File: src/rtl/wb_pkg.sv
// Shared definitions for the register-file write port: default widths,
// the buffered entry layout, write-source encoding and a register-range helper.
package wb_pkg;

    localparam int DATA_W   = 32;
    localparam int ADDR_W   = 4;
    localparam int NUM_REGS = 15;

    // One retired result waiting for the write port.
    typedef struct packed {
        logic [ADDR_W-1:0] dest;
        logic [DATA_W-1:0] data;
    } wb_entry_t;

    // Which source drives the write port on a given edge.
    typedef enum logic [1:0] {
        SRC_IDLE = 2'd0,
        SRC_DBG  = 2'd1,
        SRC_FIFO = 2'd2,
        SRC_IN   = 2'd3
    } wb_src_e;

    // True when idx names an implemented register.
    function automatic logic is_valid_reg(input int unsigned idx, input int unsigned num_regs);
        return idx < num_regs;
    endfunction

endpackage

File: src/rtl/wb_fifo.sv
// Small synchronous FIFO holding retired results. The head is read
// combinationally so the arbiter can forward it on the same edge it pops.
module wb_fifo #(
    parameter int WIDTH = 36,
    parameter int DEPTH = 2,
    localparam int CNT_W = $clog2(DEPTH + 1),
    localparam int PTR_W = (DEPTH > 1) ? $clog2(DEPTH) : 1
) (
    input  logic             clk,
    input  logic             rst,
    input  logic             push_i,
    input  logic             pop_i,
    input  logic [WIDTH-1:0] din_i,
    output logic [WIDTH-1:0] head_o,
    output logic [CNT_W-1:0] count_o,
    output logic             full_o,
    output logic             empty_o
);

    logic [WIDTH-1:0] mem_q [DEPTH];
    logic [PTR_W-1:0] wr_ptr_q, wr_ptr_d;
    logic [PTR_W-1:0] rd_ptr_q, rd_ptr_d;
    logic [CNT_W-1:0] count_q, count_d;
    logic             push_ok;
    logic             pop_ok;

    assign full_o  = (count_q == CNT_W'(DEPTH));
    assign empty_o = (count_q == '0);
    assign count_o = count_q;
    assign head_o  = mem_q[rd_ptr_q];

    // A pop frees a slot on the same edge, so push into a full FIFO is legal when popping.
    assign pop_ok  = pop_i && !empty_o;
    assign push_ok = push_i && (!full_o || pop_ok);

    // Storage: each slot captures the incoming word when the write pointer selects it.
    genvar gi;
    generate
        for (gi = 0; gi < DEPTH; gi++) begin : g_slot
            // Slot write; storage itself needs no reset.
            always_ff @(posedge clk) begin
                if (push_ok && (wr_ptr_q == PTR_W'(gi))) begin
                    mem_q[gi] <= din_i;
                end
            end
        end
    endgenerate

    // Next pointers wrap modulo DEPTH; occupancy tracks push minus pop.
    always_comb begin
        wr_ptr_d = wr_ptr_q;
        rd_ptr_d = rd_ptr_q;
        count_d  = count_q;
        if (push_ok) begin
            wr_ptr_d = (wr_ptr_q == PTR_W'(DEPTH - 1)) ? '0 : wr_ptr_q + 1'b1;
        end
        if (pop_ok) begin
            rd_ptr_d = (rd_ptr_q == PTR_W'(DEPTH - 1)) ? '0 : rd_ptr_q + 1'b1;
        end
        case ({push_ok, pop_ok})
            2'b10:   count_d = count_q + 1'b1;
            2'b01:   count_d = count_q - 1'b1;
            default: count_d = count_q;
        endcase
    end

    // Pointer and occupancy registers; reset empties the FIFO.
    always_ff @(posedge clk or posedge rst) begin
        if (rst) begin
            wr_ptr_q <= '0;
            rd_ptr_q <= '0;
            count_q  <= '0;
        end else begin
            wr_ptr_q <= wr_ptr_d;
            rd_ptr_q <= rd_ptr_d;
            count_q  <= count_d;
        end
    end

endmodule

File: src/rtl/wb_write_port.sv
// Register-file write port. Accepts retiring instructions over valid/ready,
// buffers them, and arbitrates the single write port against a debug channel
// with a bounded debug burst. Writes to unimplemented registers are dropped.
// Optional performance counters are built when WB_PERF_CNT_EN is defined.
module wb_write_port #(
    parameter int DATA_W        = wb_pkg::DATA_W,
    parameter int ADDR_W        = wb_pkg::ADDR_W,
    parameter int NUM_REGS      = wb_pkg::NUM_REGS,
    parameter int BUF_DEPTH     = 2,
    parameter int DBG_MAX_BURST = 2
) (
    input  logic                             clk,
    input  logic                             rst,
    input  logic                             in_valid,
    output logic                             in_ready,
    input  logic                             wbEn_in,
    input  logic                             memR_en_in,
    input  logic [ADDR_W-1:0]                Dest_in,
    input  logic [DATA_W-1:0]                ALU_result_in,
    input  logic [DATA_W-1:0]                Mem_read_value_in,
    input  logic                             dbg_req,
    input  logic [ADDR_W-1:0]                dbg_dest,
    input  logic [DATA_W-1:0]                dbg_data,
    output logic                             dbg_ack,
    output logic                             writeBackEn,
    output logic [ADDR_W-1:0]                Dest_wb,
    output logic [DATA_W-1:0]                Result_wb,
    output logic [$clog2(BUF_DEPTH+1)-1:0]   buf_count
`ifdef WB_PERF_CNT_EN
    ,
    output logic [31:0]                      perf_writes,
    output logic [31:0]                      perf_stall
`endif
);

    import wb_pkg::*;

    localparam int CNT_W   = $clog2(BUF_DEPTH + 1);
    localparam int BURST_W = (DBG_MAX_BURST > 0) ? $clog2(DBG_MAX_BURST + 1) : 1;
    localparam int ENTRY_W = ADDR_W + DATA_W;

    typedef struct packed {
        logic [ADDR_W-1:0] dest;
        logic [DATA_W-1:0] data;
    } entry_t;

    entry_t             in_entry;
    entry_t             head_entry;
    logic [ENTRY_W-1:0] head_raw;
    logic               fifo_push;
    logic               fifo_pop;
    logic               fifo_full;
    logic               fifo_empty;
    logic [CNT_W-1:0]   fifo_count;

    logic               accept;
    logic               in_keep;
    logic               dbg_dest_ok;
    logic               dbg_blocked;
    wb_src_e            src_sel;

    logic [BURST_W-1:0] burst_q, burst_d;
    logic               wb_en_q, wb_en_d;
    logic [ADDR_W-1:0]  dest_q, dest_d;
    logic [DATA_W-1:0]  result_q, result_d;
    logic               dbg_ack_q, dbg_ack_d;

    // Ready depends only on the registered occupancy (and reset), never on this cycle's requests.
    assign in_ready = !rst && !fifo_full;
    assign accept   = in_valid && in_ready;

    // Only entries that will actually write an implemented register take a slot.
    assign in_keep     = accept && wbEn_in && is_valid_reg(32'(Dest_in), NUM_REGS);
    assign dbg_dest_ok = is_valid_reg(32'(dbg_dest), NUM_REGS);

    assign in_entry.dest = Dest_in;
    assign in_entry.data = memR_en_in ? Mem_read_value_in : ALU_result_in;

    // Debug yields to buffered work once it has taken DBG_MAX_BURST grants in a row.
    assign dbg_blocked = (burst_q == BURST_W'(DBG_MAX_BURST)) && !fifo_empty;

    wb_fifo #(
        .WIDTH (ENTRY_W),
        .DEPTH (BUF_DEPTH)
    ) u_fifo (
        .clk     (clk),
        .rst     (rst),
        .push_i  (fifo_push),
        .pop_i   (fifo_pop),
        .din_i   (in_entry),
        .head_o  (head_raw),
        .count_o (fifo_count),
        .full_o  (fifo_full),
        .empty_o (fifo_empty)
    );

    assign head_entry = head_raw;

    // Source arbitration: debug, then FIFO head, then flow-through of the new entry.
    always_comb begin
        src_sel = SRC_IDLE;
        if (dbg_req && dbg_dest_ok && !dbg_blocked) begin
            src_sel = SRC_DBG;
        end else if (!fifo_empty) begin
            src_sel = SRC_FIFO;
        end else if (in_keep) begin
            src_sel = SRC_IN;
        end
    end

    // Next write-port contents, FIFO control, debug ack and burst tracking.
    always_comb begin
        wb_en_d   = 1'b0;
        dest_d    = dest_q;
        result_d  = result_q;
        fifo_pop  = 1'b0;
        fifo_push = in_keep && (src_sel != SRC_IN);
        // Out-of-range debug targets are acked without a write so the requester is released.
        dbg_ack_d = dbg_req && (!dbg_dest_ok || (src_sel == SRC_DBG));
        burst_d   = burst_q;

        case (src_sel)
            SRC_DBG: begin
                wb_en_d  = 1'b1;
                dest_d   = dbg_dest;
                result_d = dbg_data;
            end
            SRC_FIFO: begin
                wb_en_d  = 1'b1;
                dest_d   = head_entry.dest;
                result_d = head_entry.data;
                fifo_pop = 1'b1;
            end
            SRC_IN: begin
                wb_en_d  = 1'b1;
                dest_d   = in_entry.dest;
                result_d = in_entry.data;
            end
            default: begin
                wb_en_d = 1'b0;
            end
        endcase

        if (fifo_empty) begin
            burst_d = '0;
        end else if (src_sel == SRC_DBG) begin
            burst_d = burst_q + 1'b1;
        end else if (src_sel == SRC_FIFO) begin
            burst_d = '0;
        end
    end

    // Write-port output registers and burst counter.
    always_ff @(posedge clk or posedge rst) begin
        if (rst) begin
            wb_en_q   <= 1'b0;
            dest_q    <= '0;
            result_q  <= '0;
            dbg_ack_q <= 1'b0;
            burst_q   <= '0;
        end else begin
            wb_en_q   <= wb_en_d;
            dest_q    <= dest_d;
            result_q  <= result_d;
            dbg_ack_q <= dbg_ack_d;
            burst_q   <= burst_d;
        end
    end

    assign writeBackEn = wb_en_q;
    assign Dest_wb     = dest_q;
    assign Result_wb   = result_q;
    assign dbg_ack     = dbg_ack_q;
    assign buf_count   = fifo_count;

`ifdef WB_PERF_CNT_EN
    logic [31:0] perf_writes_q;
    logic [31:0] perf_stall_q;

    // Free-running event counters; they wrap naturally at 2^32.
    always_ff @(posedge clk or posedge rst) begin
        if (rst) begin
            perf_writes_q <= '0;
            perf_stall_q  <= '0;
        end else begin
            if (wb_en_q) begin
                perf_writes_q <= perf_writes_q + 32'd1;
            end
            if (in_valid && !in_ready) begin
                perf_stall_q <= perf_stall_q + 32'd1;
            end
        end
    end

    assign perf_writes = perf_writes_q;
    assign perf_stall  = perf_stall_q;
`endif

endmodule

File: config.mk
export PLATFORM = ihp-sg13g2
export DESIGN_NAME = wb_write_port
export DESIGN_NICKNAME = d
export VERILOG_FILES = /design/src/rtl/wb_pkg.sv /design/src/rtl/wb_fifo.sv /design/src/rtl/wb_write_port.sv
export SDC_FILE = /design/constraint.sdc
export NUM_CORES = 1
export LEC_CHECK = 0
export ABC_AREA = 0
export ABC_CLOCK_PERIOD_IN_PS = 1510
export BUFFER_PORTS_ARGS = -buffer_cell sg13g2_buf_2
export CELL_PAD_IN_SITES_DETAIL_PLACEMENT = 0
export CELL_PAD_IN_SITES_GLOBAL_PLACEMENT = 1
export CORE_MARGIN = 25
export CORE_UTILIZATION = 41
export DETAILED_ROUTE_END_ITERATION = 7
export GPL_TIMING_DRIVEN = 1
export PLACE_DENSITY_LB_ADDON = 0.1
export SYNTH_ARGS = -nofsm -noshare
export SYNTH_HDL_FRONTEND = slang
export SYNTH_HIERARCHICAL = 1
export SYNTH_SLANG_ARGS = --single-unit
File: constraint.sdc
create_clock -name clk -period 1.51 [get_ports clk]
set_input_delay 0.2265 -clock clk [delete_from_list [all_inputs] [get_ports clk]]
set_output_delay 0.2265 -clock clk [all_outputs]
set_load 0.01 [all_outputs]
==> impl_metrics.yaml <==
outcome:
  outcome: "finished, violations left"
  failed_checks: "max-fanout violations"
worst_setup_path:
  startpoint_to_endpoint_class_of_the_critical_path: "flop to flop"
  r2r_start: "u_fifo/count_o[0]$_DFFE_PP0P_"
  timing.critical_path.slowest_cell_delay_ns: 0.18
  arrival_ns: 1.64
  cpLargestDelayFamily: "simple AND/OR/NAND/NOR gates"
  timing.critical_path.slowest_stage_cell: "sg13g2_dfrbpq_2"
  setup_slack_of_the_worst_register_to_register_path_ns: 0.11
  worstRegToRegCells: 10
  worstSetupEndpointType: "flop"
  cp_cell_sequence: "nand2b_2, inv_1, nor2_2, nand4_1, nor2_2, nor2b_1, o21ai_1, buf_8, buf_1, mux2_1"
  worstPathBufferInverterCount: 3
  crit-reg2reg-capture: "u_fifo/mem_q[0][2]$_DFFE_PP_"
  cp_max_fo: 8
  cp.required_ns: 1.76
  setup.worst_path.start_class: "flop"
  path_common_cell: "sg13g2_nor2_2"
place:
  dpl_cell_area_um2: 13040
  dp.final_hpwl_um: 20260
  placedCellCount: 789
  place_congestion: 0.5648
  dpl_worst_slack_ns: -0.06230
  place.port_buffers: 150
cts:
  cts_hold_buffers: 0
  path_clk_slew_ns: 0.02
  clk_root_buffer_cell: "sg13g2_buf_8"
  ctsHtreeMaxLevel: 5
  clk_path_buf_depth: 3
  numCtsBuffers: 49
  tritoncts: "built"
  clock_latency_ns: 0.37
  clock-sinks: 116
sta:
  finalMaxSlewViolations: 0
  fin_ws_ns: 0.1135
  report.final.hold_viol_count: 0
  worst-slew-pin-transition_ns: 0.2817
  fmaxAchievable_mhz: 716.1
  setup-violations-final: 0
  unrepaired_setup_endpoints_after_global_routing: "false"
  fanout_violations: 1
  final.period_utilization_pct: 92.49
  slew_headroom_pct: 88.76
  fin_setup_tns_ns: 0
  fin_skew_ns: 0.005506
  final_period_minus_worst_setup_slack_ns: 1.397
pwr:
  p_switching_uw: 3222
  sequential_group_share_of_total_power_pct: 45.6
  comb_power_share_pct: 24.3
  leakagePower_uw: 0.8582
  swShare_pct: 22.02
  share_clk_of_total_power_pct: 30.1
  power_report.internal_total_uw: 11410
  p_total_uw: 14630
  cell_area_power_density_nw_per_um2: 998.4
  max-vdd-ir-drop_v: 0.01981
layout:
  syn_to_final_growth_pct: 31.59
  layout.cell_area.non_filler_um2: 14650
  layout.cells.non_filler: 853
  nNetsFinal: 953
  num_antenna_cells: 0
  final_layout_size_suffix_gt1_share_pct: 29.89
min_path:
  hp-start: "dbg_req"
  hold_path_end: "dbg_ack$_DFF_PP0_"
  hold-path-cell-count: 3
  min-delay-path-class: "input pin to flop"
yosys:
  netlist-cell-type-count: 27
  synthesis.yosys.warnings: 4
  synth_area_um2: 11140
  post_synth_inst_count: 526
  synth_sequential_area_ratio_pct: 51.04
  synth.ff_latch_count: 116
  post_synth.cell_area_avg_um2: 21.17
drt:
  viasPerCell: 5.619
  via_count: 4793
  detail_route.first_pass.iterations: 4
  antenna_violating_nets_post_route: 0
  drt_iter0_markers: 173
  remaining_drc_errors: 0
  post_drt_wl_per_cell_um: 30.04
  finalWirelength_um: 25630
floorplanning:
  core-area_um2: 26680
  num_tap_cells: 0
  dieHeight_um: 214.8
  core.rowCount: 43
  die-area_um2: 46140
  die_x_um: 214.8
  initial_standard_cell_utilization_of_the_core_pct: 41.74
  io_pins: 151
global_route:
  antenna_found_initial: 0
  gr-usage-all-layers_pct: 7.544
  global_route_wire_length_before_repair_um: 38660
  grt_overflow_total: 0
  grt_max_degree: 17
  grt_pass1_vias: 5433
job:
  drv.max_cap_violation_count: 0
flip-flops by register name (all words and copies together) (netlist names):
name	count
Dest_wb	4
Result_wb	32
burst_q	2
dbg_ack	1
u_fifo/count_o	2
u_fifo/mem_q	72
u_fifo/rd_ptr_q	1
u_fifo/wr_ptr_q	1
writeBackEn	1
layout make-up:
class | count | area [um^2]
Clock inverter | 12 | 65.32
Timing Repair Buffer | 236 | 2232
Inverter | 44 | 239.5
Sequential cell | 116 | 5685
Clock buffer | 49 | 1504
Fill cell | 1500 | 12030
Multi-Input combinational cell | 324 | 4407
Tie cell | 72 | 522.5
metrics by stage:
step	utilization (%)	hold WS (ns)
after global placement	48.86	0.2782
after floorplan	-	0.2620
after CTS	54.76	0.03323
final	54.92	0.06304
after detailed placement	48.86	0.2882
after global routing	54.92	0.04598
worst max path at each step:
stage / depth (start not counted) / endpoint / start
2_1_floorplan: 12 / u_fifo/mem_q[0][0]$_DFFE_PP_ / u_fifo/count_o[0]$_DFFE_PP0P_
3_5_place_dp: 9 / Result_wb[5]$_DFFE_PP0P_ / u_fifo/count_o[0]$_DFFE_PP0P_
6_report: 10 / u_fifo/mem_q[0][2]$_DFFE_PP_ / u_fifo/count_o[0]$_DFFE_PP0P_
3_3_place_gp: 9 / Result_wb[7]$_DFFE_PP0P_ / u_fifo/count_o[0]$_DFFE_PP0P_
4_1_cts: 9 / Result_wb[11]$_DFFE_PP0P_ / u_fifo/count_o[0]$_DFFE_PP0P_
5_1_grt: 10 / u_fifo/mem_q[1][2]$_DFFE_PP_ / u_fifo/count_o[0]$_DFFE_PP0P_
tightest hold or removal path: cells and delay by family:
family	cells	cell delay, ns
buffers and inverters	2	0.13
AOI/OAI and AO/OA	1	0.04
power groups by stage:
stage | logic [uW] | clock network, uW | registers (uW)
finish | 3550 | 4400 | 6670
CTS | 3590 | 4440 | 6700
floorplan | 2560 | 0 | 6640
detailed placement | 3560 | 0 | 6710
global placement | 3520 | 0 | 6680
global route | 3900 | 4630 | 6810
cells in the mapped netlist, drive strengths merged:
library cell / count / share of area, %
a22oi: 73 / 7.1
mux2: 141 / 23
a221oi: 1 / 0.13
nand2b: 4 / 0.37
nand4: 3 / 0.29
nand3: 2 / 0.16
nor2b: 38 / 3.1
and2: 6 / 0.49
buf: 41 / 7.3
o21ai: 40 / 3.3
nor2: 6 / 0.42
or2: 1 / 0.081
a21oi: 4 / 0.37
tiehi: 1 / 0.065
nand2: 1 / 0.065
xnor2: 2 / 0.26
dfrbpq: 116 / 51
inv: 44 / 2.2
nor4: 2 / 0.20
what timing repair did:
item	in CTS	in global routing
setup endpoints to repair	32	64
resized for setup	1	10
setup buffers	0	3
pin swaps	0	2
hold endpoints to repair	0	0
cell usage in the layout, fill, tap and decap left out, drive strengths merged:
cell type and n:
a21oi 4, a221oi 1, a22oi 73, and2 6, buf 285, dfrbpq 116
inv 56, mux2 141, nand2 1, nand2b 4, nand3 2, nand4 3
nor2 6, nor2b 38, nor4 2, o21ai 40, or2 1, tiehi 72
xnor2 2
routing by layer:
metal,wire (um),GRT usage [%]
Metal2,13430,17.87
Metal3,11980,12.79
Metal4,190,0.009615
Metal5,26,0
cell families after synthesis:
logic type	synth area share [%]
muxes	23.17
AOI/OAI and AO/OA	10.88
DFF	51.04
buffers and inverters	9.403
and+or+nand+nor	5.182
xor gates and xnor gates	0.2607
other	0.06518
Power figures use the tool's default switching activity.
